<file path="src/rtl/seq_pkg.sv">
// Shared types and constants for the instruction sequencer.
// The enum values are the debug encodings driven on the state port.
package seq_pkg;

    localparam int TIMEOUT_CYC_DEF = 16;

    localparam logic [2:0] ST_IDLE   = 3'd0;
    localparam logic [2:0] ST_FETCH  = 3'd1;
    localparam logic [2:0] ST_DECODE = 3'd2;
    localparam logic [2:0] ST_EXEC   = 3'd3;
    localparam logic [2:0] ST_MEM    = 3'd4;
    localparam logic [2:0] ST_WB     = 3'd5;
    localparam logic [2:0] ST_FAULT  = 3'd6;

    typedef enum logic [2:0] {
        S_IDLE   = ST_IDLE,
        S_FETCH  = ST_FETCH,
        S_DECODE = ST_DECODE,
        S_EXEC   = ST_EXEC,
        S_MEM    = ST_MEM,
        S_WB     = ST_WB,
        S_FAULT  = ST_FAULT
    } state_t;

endpackage

</file>
<file path="src/rtl/seq_wait_timer.sv">
// Counts MEM cycles spent without an ack.
// expired is high during the LIMIT-th such cycle.
module seq_wait_timer #(
    parameter int LIMIT = 16
) (
    input  logic clk,
    input  logic rst,
    input  logic clr,
    input  logic inc,
    output logic expired
);

    localparam int W = $clog2(LIMIT + 1);

    logic [W-1:0] cnt;

    always_ff @(posedge clk) begin
        if (rst || clr) begin
            cnt <= '0;
        end else if (inc) begin
            cnt <= cnt + W'(1);
        end
    end

    assign expired = (cnt == W'(LIMIT - 1));

endmodule

</file>
<file path="src/rtl/instr_sequencer.sv">
// Multi-cycle instruction sequencer: fetch, decode, execute, optional memory
// access with timeout, and write-back with a retired-instruction counter.
//
// state  | meaning
// IDLE   | stopped, waiting for en
// FETCH  | requesting an instruction word
// DECODE | latching decoder flags
// EXEC   | one-cycle execute, chooses MEM or WB
// MEM    | data-memory access, bounded by TIMEOUT_CYC
// WB     | register/PC update, instruction retires
// FAULT  | memory timeout, left only through rst
module instr_sequencer
    import seq_pkg::*;
#(
    parameter int TIMEOUT_CYC = TIMEOUT_CYC_DEF,
    parameter int CNT_W       = 16
) (
    input  logic             clk,
    input  logic             rst,
    input  logic             en,
    input  logic             ins_valid,
    input  logic             mem_ack,
    input  logic             wmem_d,
    input  logic             rmem_d,
    input  logic             wreg_d,
    input  logic             wpc_d,
    input  logic             jmp_d,
    output logic             fetch_req,
    output logic             ir_load,
    output logic             mem_req,
    output logic             mem_we,
    output logic             reg_we,
    output logic             pc_we,
    output logic             pc_jmp,
    output logic             busy,
    output logic             fault,
    output logic [CNT_W-1:0] retired,
    output logic [2:0]       state
);

    state_t cur, nxt;

    logic f_wmem, f_rmem, f_wreg, f_wpc, f_jmp;
    logic tmr_clr, tmr_inc, tmr_expired;

    always_ff @(posedge clk) begin
        if (rst) begin
            cur <= S_IDLE;
        end else begin
            cur <= nxt;
        end
    end

    always_comb begin
        nxt = cur;
        case (cur)
            S_IDLE:   if (en) nxt = S_FETCH;
            S_FETCH:  if (ins_valid) nxt = S_DECODE;
            S_DECODE: nxt = S_EXEC;
            S_EXEC:   nxt = (f_wmem || f_rmem) ? S_MEM : S_WB;
            S_MEM: begin
                // ack takes priority over a timeout in the same cycle
                if (mem_ack) begin
                    nxt = S_WB;
                end else if (tmr_expired) begin
                    nxt = S_FAULT;
                end
            end
            S_WB:     nxt = en ? S_FETCH : S_IDLE;
            S_FAULT:  nxt = S_FAULT;
            default:  nxt = S_IDLE;
        endcase
    end

    always_comb begin
        fetch_req = 1'b0;
        ir_load   = 1'b0;
        mem_req   = 1'b0;
        mem_we    = 1'b0;
        reg_we    = 1'b0;
        pc_we     = 1'b0;
        pc_jmp    = 1'b0;
        busy      = 1'b1;
        fault     = 1'b0;
        case (cur)
            S_IDLE: busy = 1'b0;
            S_FETCH: begin
                fetch_req = 1'b1;
                ir_load   = ins_valid;
            end
            S_MEM: begin
                mem_req = 1'b1;
                mem_we  = f_wmem;
            end
            S_WB: begin
                reg_we = f_wreg;
                pc_we  = 1'b1;
                pc_jmp = f_jmp & f_wpc;
            end
            S_FAULT: begin
                busy  = 1'b0;
                fault = 1'b1;
            end
            default: ;
        endcase
    end

    always_ff @(posedge clk) begin
        if (rst) begin
            f_wmem <= 1'b0;
            f_rmem <= 1'b0;
            f_wreg <= 1'b0;
            f_wpc  <= 1'b0;
            f_jmp  <= 1'b0;
        end else if (cur == S_DECODE) begin
            f_wmem <= wmem_d;
            f_rmem <= rmem_d;
            f_wreg <= wreg_d;
            f_wpc  <= wpc_d;
            f_jmp  <= jmp_d;
        end
    end

    always_ff @(posedge clk) begin
        if (rst) begin
            retired <= '0;
        end else if (cur == S_WB) begin
            retired <= retired + CNT_W'(1);
        end
    end

    // Held clear outside MEM so every MEM visit starts counting from zero.
    assign tmr_clr = (cur != S_MEM);
    assign tmr_inc = (cur == S_MEM) && !mem_ack;

    seq_wait_timer #(
        .LIMIT(TIMEOUT_CYC)
    ) u_wait_timer (
        .clk     (clk),
        .rst     (rst),
        .clr     (tmr_clr),
        .inc     (tmr_inc),
        .expired (tmr_expired)
    );

    assign state = cur;

endmodule

</file>
<file path="config.mk">
export PLATFORM = ihp-sg13g2
export DESIGN_NAME = instr_sequencer
export DESIGN_NICKNAME = d
export VERILOG_FILES = /design/src/rtl/seq_pkg.sv /design/src/rtl/seq_wait_timer.sv /design/src/rtl/instr_sequencer.sv
export SDC_FILE = /design/constraint.sdc
export NUM_CORES = 1
export LEC_CHECK = 0
export BUFFER_PORTS_ARGS = -buffer_cell sg13g2_buf_1
export CORE_AREA = 20 20 100 103
export CTS_CLUSTER_DIAMETER = 50
export DETAILED_ROUTE_END_ITERATION = 8
export DIE_AREA = 0 0 120 123
export MAX_ROUTING_LAYER = Metal4
export PLACE_DENSITY_LB_ADDON = 0.15
export RECOVER_POWER = 100
export SYNTH_ARGS = -nofsm -noshare
export SYNTH_HDL_FRONTEND = slang
export SYNTH_SLANG_ARGS = --single-unit
</file>
<file path="constraint.sdc">
create_clock -name clk -period 1.65 [get_ports clk]
set_input_delay 0 -clock clk [delete_from_list [all_inputs] [get_ports clk]]
set_output_delay 0 -clock clk [all_outputs]
set_load 0.01 [all_outputs]
</file>
==> results of run 1 <==
-- power by group through the flow --
stage	Sequential (mW)	Clock, mW	Combinational [mW]
after floorplan	0.979	0	0.0542
after global placement	0.978	0	0.0750
after detailed placement	0.979	0	0.0749
after CTS	0.968	0.381	0.0806
after global routing	0.968	0.416	0.0917
final	0.968	0.368	0.0808
-- cell usage in the layout, fill, tap and decap left out, types with 5 or more instances in the layout --
master	count
sg13g2_and2_1	5
sg13g2_nor2_1	22
sg13g2_mux2_1	8
sg13g2_nand2_1	11
sg13g2_nor4_1	5
sg13g2_buf_1	45
sg13g2_nor2b_1	12
sg13g2_buf_4	9
sg13g2_dfrbpq_1	29
sg13g2_o21ai_1	6
sg13g2_xnor2_1	12
sg13g2_a21oi_1	7
sg13g2_tiehi	29
sg13g2_nand2b_1	7
sg13g2_nor3_1	6
sg13g2_inv_1	14
-- final timing paths --
path                            cells past startpoint  slack [ns]     endpoint      from
worst min register to register                      2        0.31       f_wreg    f_wreg
worst max register to register                      4        0.44  retired[15]  state[0]
worst min-delay path                                2        0.02   retired[2]       rst
worst max-delay path                                4        0.44  retired[15]  state[0]
-- cells in the mapped netlist --
cell	n	area [µm²]
sg13g2_nand2_1	11	79.83
sg13g2_o21ai_1	6	54.43
sg13g2_inv_1	11	59.88
sg13g2_mux2_1	8	145.2
sg13g2_nor4_2	1	21.77
sg13g2_nand3_1	4	36.29
sg13g2_nor2b_1	12	108.9
sg13g2_nor2_1	22	159.7
sg13g2_buf_8	1	23.59
sg13g2_nand4_1	3	32.66
sg13g2_buf_1	5	36.29
sg13g2_a21oi_1	7	63.50
sg13g2_nor3_1	6	54.43
sg13g2_tiehi	1	7.258
sg13g2_nand3b_1	3	38.10
sg13g2_a221oi_1	1	14.52
sg13g2_or4_1	1	14.52
sg13g2_nand2b_1	7	63.50
sg13g2_dfrbpq_1	29	1421
sg13g2_and2_1	5	45.36
sg13g2_buf_4	1	14.52
sg13g2_nor4_1	5	54.43
sg13g2_and3_1	2	25.40
sg13g2_xnor2_1	12	174.2
sg13g2_or2_1	3	27.22
-- through the flow --
step                setup WS [ns]  hold WS, ns  util (%)
floorplan                  0.4673      0.07594         -
global placement           0.4612       0.1699     51.09
detailed placement         0.4398       0.1737     51.09
CTS                        0.4242      0.01174     54.45
global route               0.3151      0.02578     54.45
finish                     0.4448      0.02014     54.45
-- layout make-up --
cell class	instances	area, µm²	area share (%)
Sequential cell	29	1421	41.25
Multi-Input combinational cell	119	1214	35.25
Timing Repair Buffer	49	391.9	11.38
Tie cell	29	210.5	6.112
Clock buffer	9	130.6	3.793
Inverter	11	59.88	1.739
Clock inverter	3	16.33	0.4742
-- flip-flops by register name (all words and copies together) (netlist names) --
register	count
f_jmp	1
f_rmem	1
f_wmem	1
f_wpc	1
f_wreg	1
retired	16
state	3
u_wait_timer.cnt	5
-- cells by family after synthesis --
group	count (synthesis)
AND/OR/NAND/NOR	85
other	1
buffers and inverters	18
multiplexers	8
XOR/XNOR	12
AO/OA/AOI/OAI	14
flip-flops	29
-- per-layer routing --
metal | global-route usage, % | routed length [µm]
Metal2 | 12.63 | 2811
Metal3 | 7.690 | 2075
Metal4 | 0 | 23
Metal5 | - | 0
==> metrics, run 1 <==
Mapped Cells 167; total gr overflow 0; portion of netlist area occupied by mux cells 5.229%; maximum number of pins on one net before global-route repair 9; peak ir drop on the vdd network 15.09 mV; horizontal die dimension 120 µm; number of well-tap cells placed 0; syn avg cell area 16.62 µm²; biggest fanout along the worst timing path 7; clock insertion delay at the later pin of the skew report 0.21 ns; pins over their fanout limit 0; power density cells 411.5 nW/µm²; final worst-path cycle share 73.04%; clock-pin transition on the worst setup and hold timing paths 0.04 ns; last weighted congestion value of the routability-driven placer 0.6015; post-route clock skew 0.002980 ns; P_int 1.202 mW; antenna cells 0; total half-perimeter wirelength after legalization and detailed placement 3861 µm; number of buffers inserted by hold repair at cts 4; core region area 6325 µm²; compound-gate portion of the synthesized area 4.771%; endpoint required time on the critical path 1.75 ns; standard cell with the maximum stage delay on the critical path sg13g2_nor4_2; Final Setup Violations 0; Top-Level Pins 38; CTS-repair resized insts 0; buffer depth of the longest clock path 2; Placement Rows 21; switching power of the nets 215.0 µW; worst endpoint data arrival time 1.30 ns; vertical die dimension 123 µm; Vias per Instance 4.880; Cell Chain, Critical Path nand3b_1 -> nor4_2 -> nand4_1 -> mux2_1; Remaining DRCs 0; vias in the first global route 1258; overall global routing resource usage 6.850%; Syn-to-layout area delta 24.05%; MaxCap Viol Count 0; Final nets 258; CTS tree done; Crit path buffers/inverters 0; Worst path max stage delay 0.34 ns; max-slew violation count 0; number of buffers inserted during clock tree synthesis 9; Fmax achieved 829.7 MHz; cell area reported after detailed placement 3231 µm²; total setup buffers inserted after CTS 0; status finished clean; share of synthesized area occupied by flip-flops and latches 51.18%; type of element capturing the critical path flip-flop; via count 1215; Netlist Area Pre-Place 2776 µm²; kind of path behind the tightest hold check in -> reg; buffer cell driving the clock tree root sg13g2_buf_4; largest family of logic cells by synthesized area simple AND/OR/NAND/NOR gates; setup TNS 0 ns; clk sinks 29; clock power share 26.0%; floorplan die area 14760 µm²; logic gate share of total power 5.7%; Synth Warn # 1; power after layout 1.417 mW; area share of and/or/nand/nor cells after synthesis 27.45%; Lkg Pwr 188.3 nW; cell family contributing the most delay on the critical path simple AND/OR/NAND/NOR gates; Placed Instances 233; Switching Fraction 15.17%; remaining antenna violation count 0; number of antenna violations at the first check in global routing 0; area of all placed cells without fillers 3444 µm²; wire length per cell after detailed routing 19.72 µm; RSZ-0062 raised after global routing no; number of unique standard cell types used by synthesis 25; routed wire length 4910 µm; port buffer count 37; first-pass GRT wire length 7804 µm; starting density of the core 43.89%; flip-flop and latch count after synthesis 29; Final Non-Filler Cells 249; share of power burned in registers 68.3%; iteration-0 DRC count of the detailed router 51; H-Tree Level Count 3; startpoint kind of the worst setup timing path flip-flop; minimum period implied by the final worst setup slack 1.205 ns; worst slew pin tran 0.3605 ns; max-slew headroom at the worst pin 85.62%; filler cell count in the final layout 381; parity-gate share of the synthesized area counting xor and xnor cells 6.275%; Final Hold Viols 0; length of the first detailed-routing pass in iterations 4; type of the worst setup path reg -> reg; proportion of layout cells with a drive suffix above 1 4.016%
Note: power is estimated with default switching activity, not from simulation.
==> inputs of run 2 (changes only) <==
clock period = 1.2 ns   (was 1.65 ns; I/O delays follow)
==> run 2 against run 1 <==
Compared with the run above:
- power increased by 39%
- first-iteration DRC count increased by 22%
- clock power increased by 43%
- sequential power increased by 37%
- die area unchanged
- clock-buffer cell count unchanged
- critical path depth increased by 1
- non-clock buffer count increased by 12
- cell count increased by 4.8%
==> metrics, run 2 (synthesis results as in run 1) <==
Metal2 wire length 2779 µm (was 2811 µm); buffer depth of the longest clock path 2 (unchanged); port buffer count 37 (unchanged); Switching Fraction 16.04% (was 15.17%); Crit path buffers/inverters 1 (was 0); core region area 6325 µm² (unchanged); Cell Chain, Critical Path nand4_1 -> nor4_2 -> buf_1 -> nand4_1 -> mux2_1 (was nand3b_1 -> nor4_2 -> nand4_1 -> mux2_1); Fmax achieved 903.6 MHz (was 829.7 MHz); number of well-tap cells placed 0 (unchanged); kind of path behind the tightest hold check in -> reg (unchanged); first-pass GRT wire length 7956 µm (was 7804 µm); number of buffers inserted during clock tree synthesis 9 (unchanged); wire length per cell after detailed routing 19.06 µm (was 19.72 µm); Final Setup Violations 0 (unchanged); max reg flops 16 (unchanged); via count 1282 (was 1215); Syn-to-layout area delta 28.04% (was 24.05%); Worst path max stage delay 0.19 ns (was 0.34 ns); register bank with the most flops retired (unchanged); minimum period implied by the final worst setup slack 1.107 ns (was 1.205 ns); clock-pin transition on the worst setup and hold timing paths 0.04 ns (about the same); worst endpoint data arrival time 1.20 ns (was 1.30 ns); cell area reported after detailed placement 3297 µm² (was 3231 µm²); routed wire length 4974 µm (was 4910 µm); floorplan die area 14760 µm² (unchanged); Placement Rows 21 (unchanged); final worst-path cycle share 92.22% (was 73.04%); maximum number of pins on one net before global-route repair 9 (unchanged); proportion of layout cells with a drive suffix above 1 4.598% (was 4.016%); Final Non-Filler Cells 261 (was 249); Metal2 usage in global routing 13.07% (was 12.63%); logic gate share of total power 5.9% (was 5.7%); startpoint kind of the worst setup timing path flip-flop (unchanged); Placed Instances 242 (was 233); Remaining DRCs 0 (unchanged); P_int 1.656 mW (was 1.202 mW); max-slew headroom at the worst pin 92.26% (was 85.62%); max-slew violation count 0 (unchanged); switching power of the nets 316.4 µW (was 215.0 µW); register area 1421 µm² (unchanged); most frequent cell on the critical path sg13g2_nand4_1; Metal4 routed wirelength 86 µm (was 23 µm); buffer cell driving the clock tree root sg13g2_buf_4 (unchanged); power after layout 1.973 mW (was 1.417 mW); filler cell count in the final layout 366 (was 381); post-route clock skew 0.005298 ns (was 0.002980 ns); standard cell with the maximum stage delay on the critical path sg13g2_dfrbpq_1 (was sg13g2_nor4_2); number of antenna violations at the first check in global routing 0 (unchanged); clock insertion delay at the later pin of the skew report 0.22 ns (was 0.21 ns); CTS tree done (unchanged); type of the worst setup path reg -> reg (unchanged); horizontal die dimension 120 µm (unchanged); Top-Level Pins 38 (unchanged); length of routed Metal3 wiring 2107 µm (was 2075 µm); type of element capturing the critical path flip-flop (unchanged); total gr overflow 0 (unchanged); Metal4 capacity usage during global routing 0% (unchanged); total half-perimeter wirelength after legalization and detailed placement 3789 µm (was 3861 µm); clock power share 26.7% (was 26.0%); iteration-0 DRC count of the detailed router 62 (was 51); Final Hold Viols 0 (unchanged); vertical die dimension 123 µm (unchanged); antenna cells 0 (unchanged); remaining antenna violation count 0 (unchanged); MaxCap Viol Count 0 (unchanged); vias in the first global route 1317 (was 1258); RSZ-0062 raised after global routing no (unchanged); worst slew pin tran 0.1941 ns (was 0.3605 ns); area of all placed cells without fillers 3554 µm² (was 3444 µm²); Final nets 270 (was 258); power density cells 555.0 nW/µm² (was 411.5 nW/µm²); peak ir drop on the vdd network 3.841 mV (was 15.09 mV); overall global routing resource usage 7.003% (was 6.850%); cell family contributing the most delay on the critical path simple AND/OR/NAND/NOR gates (unchanged); clk sinks 29 (unchanged); setup TNS 0 ns (unchanged); endpoint required time on the critical path 1.30 ns (was 1.75 ns); H-Tree Level Count 3 (unchanged); starting density of the core 43.89% (unchanged); Lkg Pwr 183.0 nW (was 188.3 nW); most frequent cells in the layout sg13g2_buf_1 (56), sg13g2_dfrbpq_1 (29), sg13g2_tiehi (29) (was sg13g2_buf_1 (45), sg13g2_dfrbpq_1 (29), sg13g2_tiehi (29)); Metal3 usage in global routing 7.740% (was 7.690%); global route hottest layer Metal2 (unchanged); biggest fanout along the worst timing path 6 (was 7); commonest non-fill, non-tap cell in the layout sg13g2_buf_1 (unchanged); status finished clean (unchanged); length of the first detailed-routing pass in iterations 4 (unchanged); pins over their fanout limit 0 (unchanged); share of power burned in registers 67.4% (was 68.3%); footprint of the multi-input gates 1228 µm² (was 1214 µm²); last weighted congestion value of the routability-driven placer 0.6077 (was 0.6015); Vias per Instance 4.912 (was 4.880)
## run 2: cell types whose count changed in the layout (fill, tap and decap cells not counted), sizes merged
cell,before,now
dlygate4sd3,4,5
buf,54,65
## run 2: area by class of cell
type	instances	share of cell area [%]
Clock buffer	9	3.675
Clock inverter	3	0.4594
Inverter	11	1.685
Multi-Input combinational cell	119	34.56
Sequential cell	29	39.97
Tie cell	29	5.921
Timing Repair Buffer	61	13.73
## run 2: repair_timing
action | in CTS | in global routing
gates resized for setup | 1 | 2
setup buffers | 0 | 2
endpoints found under the setup margin | 1 | 6
hold buffers | 5 | 0
gates cloned | 0 | 0
hold endpoints to repair | 6 | 0
pin swaps | 0 | 1
## run 2: worst min-delay path: stages
cell,delay [ns]
sg13g2_buf_1,0.05
sg13g2_mux2_1,0.10
sg13g2_nor2b_1,0.07
## run 2: final timing paths
check,startpoint,end,slack (ns),cells after the start
worst max register to register,retired[8],retired[15],0.09,5
worst max-delay path,retired[8],retired[15],0.09,5
worst min register to register,u_wait_timer.cnt[0],u_wait_timer.cnt[0],0.31,2
worst min-delay path,wmem_d,f_wmem,0.04,3
## run 2: power by group through the flow
| stage | logic, mW | clock network, mW | registers, mW |
|---|---|---|---|
| 3_5_place_dp | 0.106 | 0 | 1.34 |
| 2_1_floorplan | 0.0746 | 0 | 1.35 |
| 3_3_place_gp | 0.106 | 0 | 1.34 |
| 4_1_cts | 0.117 | 0.548 | 1.33 |
| 5_1_grt | 0.131 | 0.603 | 1.33 |
| 6_report | 0.117 | 0.526 | 1.33 |
## run 2: stage by stage
step	worst slack, ns	util, %	hold WS, ns
after floorplan	0.01726	-	0.07594
after global placement	0.07822	52.12	0.1671
after detailed placement	0.01732	52.12	0.1674
after CTS	0.02935	55.91	0.03068
after global routing	0.002635	56.20	0.02139
final	0.09332	56.20	0.03905
## run 2: metal layers
| metal | share of wire (%) | up-vias |
|---|---|---|
| Metal5 | 0 | - |
| Metal4 | 1.7 | 0 |
| Metal3 | 42 | 13 |
| Metal2 | 56 | 537 |
| Metal1 | - | 732 |
==> inputs of run 3 (changes only) <==
BUFFER_PORTS_ARGS = unset   (was -buffer_cell sg13g2_buf_1)
CORE_AREA = 20 20 92 112   (was 20 20 100 103)
DIE_AREA = 0 0 112 132   (was 0 0 120 123)
DONT_BUFFER_PORTS = 1   (was unset)
==> run 3 against run 2 <==
Compared with the run above:
- the flow now finishes with violations (max-fanout violations)
- sequential power about the same
- critical path type unchanged
- combinational power up 12%
- core utilization up 2.7 points
- clock power down 2%
==> metrics, run 3 (synthesis results as in run 1) <==
type of element capturing the critical path flip-flop (unchanged); Top-Level Pins 38 (unchanged); number of antenna violations at the first check in global routing 0 (unchanged); logic gate share of total power 6.6% (was 5.9%); pins over their fanout limit 1 (was 0); core region area 6218 µm² (was 6325 µm²); final worst-path cycle share 94.79% (was 92.22%); buffer cell driving the clock tree root sg13g2_buf_4 (unchanged); overall global routing resource usage 7.289% (was 7.003%); area of all placed cells without fillers 3661 µm² (was 3554 µm²); cell family contributing the most delay on the critical path simple AND/OR/NAND/NOR gates (unchanged); clock-pin transition on the worst setup and hold timing paths 0.04 ns (about the same); starting density of the core 44.65% (was 43.89%); status finished with violations (was finished clean); Crit path buffers/inverters 3 (was 1); Switching Fraction 15.52% (was 16.04%); max-slew violation count 0 (unchanged); switching power of the nets 306.8 µW (was 316.4 µW); type of the worst setup path reg -> reg (unchanged); standard cell with the maximum stage delay on the critical path sg13g2_nor4_1 (was sg13g2_dfrbpq_1); Vias per Instance 5.244 (was 4.912); antenna cells 0 (unchanged); cell area reported after detailed placement 3066 µm² (was 3297 µm²); horizontal die dimension 112 µm (was 120 µm); endpoint required time on the critical path 1.30 ns (about the same); most frequent cells in the layout sg13g2_dfrbpq_1 (29), sg13g2_tiehi (29), sg13g2_nor2_1 (22), sg13g2_dlygate4sd3_1 (22), sg13g2_buf_1 (21) (was sg13g2_buf_1 (56), sg13g2_dfrbpq_1 (29), sg13g2_tiehi (29)); Worst path max stage delay 0.20 ns (was 0.19 ns); via count 1311 (was 1282); failing checks max-fanout violations; Placement Rows 23 (was 21); Fmax achieved 879.1 MHz (was 903.6 MHz); CTS tree done (unchanged); P_int 1.670 mW (was 1.656 mW); iteration-0 DRC count of the detailed router 65 (was 62); Final Setup Violations 0 (unchanged); Remaining DRCs 0 (unchanged); kind of path behind the tightest hold check in -> reg (unchanged); worst endpoint data arrival time 1.24 ns (was 1.20 ns); Syn-to-layout area delta 31.90% (was 28.04%); power after layout 1.977 mW (was 1.973 mW); max reg flops 16 (unchanged); clk sinks 29 (unchanged); MaxCap Viol Count 0 (unchanged); clock power share 26.2% (was 26.7%); clock insertion delay at the later pin of the skew report 0.22 ns (about the same); filler cell count in the final layout 348 (was 366); power density cells 539.9 nW/µm² (was 555.0 nW/µm²); number of buffers inserted during clock tree synthesis 9 (unchanged); Final nets 259 (was 270); vias in the first global route 1266 (was 1317); total half-perimeter wirelength after legalization and detailed placement 3858 µm (was 3789 µm); register bank with the most flops retired (unchanged); share of power burned in registers 67.2% (was 67.4%); proportion of layout cells with a drive suffix above 1 8.000% (was 4.598%); maximum number of pins on one net before global-route repair 32 (was 9); total gr overflow 0 (unchanged); minimum period implied by the final worst setup slack 1.137 ns (was 1.107 ns); biggest fanout along the worst timing path 6 (unchanged); post-route clock skew 0.005271 ns (was 0.005298 ns); max-slew headroom at the worst pin 85.21% (was 92.26%); last weighted congestion value of the routability-driven placer 0.6049 (was 0.6077); Lkg Pwr 176.0 nW (was 183.0 nW); floorplan die area 14780 µm² (was 14760 µm²); routed wire length 5415 µm (was 4974 µm); buffer depth of the longest clock path 2 (unchanged); most frequent cell on the critical path sg13g2_buf_2 (was sg13g2_nand4_1); port buffer count 0 (was 37); remaining antenna violation count 0 (unchanged); peak ir drop on the vdd network 2.706 mV (was 3.841 mV); first-pass GRT wire length 8215 µm (was 7956 µm); H-Tree Level Count 3 (unchanged); vertical die dimension 132 µm (was 123 µm); Final Hold Viols 0 (unchanged); wire length per cell after detailed routing 21.66 µm (was 19.06 µm); number of well-tap cells placed 0 (unchanged); Cell Chain, Critical Path buf_1 -> buf_2 -> nand2b_1 -> buf_2 -> nor4_1 -> xnor2_1 -> nor2_1 (was nand4_1 -> nor4_2 -> buf_1 -> nand4_1 -> mux2_1); length of the first detailed-routing pass in iterations 4 (unchanged); startpoint kind of the worst setup timing path flip-flop (unchanged); worst slew pin tran 0.3709 ns (was 0.1941 ns)
## run 3: cell types whose count changed in the layout (fill, tap and decap cells not counted), sizes merged
cell,change
buf,-28
dlygate4sd3,+17
## run 3: per-layer routing
layer	vias to the layer above	GRT usage, %	share of wire [%]	wire length, µm
Metal5	-	-	0	0
Metal4	0	0	0.96	52
Metal3	17	7.248	38	2038
Metal2	582	14.63	61	3324
Metal1	712	-	-	-
## run 3: final timing paths
kind                               start             endpoint  slack (ns)  cells past startpoint
worst max-delay path            state[1]  u_wait_timer.cnt[3]        0.06                      7
worst min-delay path             mem_ack  u_wait_timer.cnt[2]        0.08                      4
worst max register to register  state[1]  u_wait_timer.cnt[3]        0.06                      7
worst min register to register    f_wreg               f_wreg        0.31                      2
## run 3: cell type report
type / instances / area, µm² / area share, %
clock buffer: 9 / 130.6 / 3.568
clock inverter: 3 / 16.33 / 0.4460
inverter: 11 / 59.88 / 1.635
multi-input combinational: 119 / 1243 / 33.94
sequential: 29 / 1421 / 38.80
tie: 29 / 210.5 / 5.748
timing repair buffer: 50 / 580.6 / 15.86
## run 3: tightest hold or removal path: cells and delay by family
| kind | cells | cell delay, ns |
|---|---|---|
| simple gates | 3 | 0.19 |
| xor+xnor | 1 | 0.07 |
## run 3: repair_timing
action                                 4_1_cts  5_1_grt
setup endpoints to repair                    1       13
hold buffers                                16        7
pin swaps                                    0        1
setup buffers                                1        5
endpoints found under the hold margin       29       22
resized for setup                            1        7
## run 3: power by group through the flow
stage	clock, mW	sequential, mW	combinational, mW
2_1_floorplan	0	1.35	0.0746
3_3_place_gp	0	1.34	0.0825
5_1_grt	0.573	1.33	0.145
6_report	0.517	1.33	0.131
4_1_cts	0.536	1.33	0.106
3_5_place_dp	0	1.34	0.0846
## run 3: metrics by stage
stage,TNS [ns],instances,util [%],hold slack (ns),setup slack [ns]
6_report,0,250,58.89,0.08475,0.06250
5_1_grt,-0.01644,250,58.89,0.07147,-0.01644
4_1_cts,0,239,56.05,-0.1660,0.001321
3_5_place_dp,0,210,49.31,0.06856,0.01359
3_3_place_gp,0,210,49.31,0.06803,0.08171
2_1_floorplan,0,195,-,0.07594,0.01726
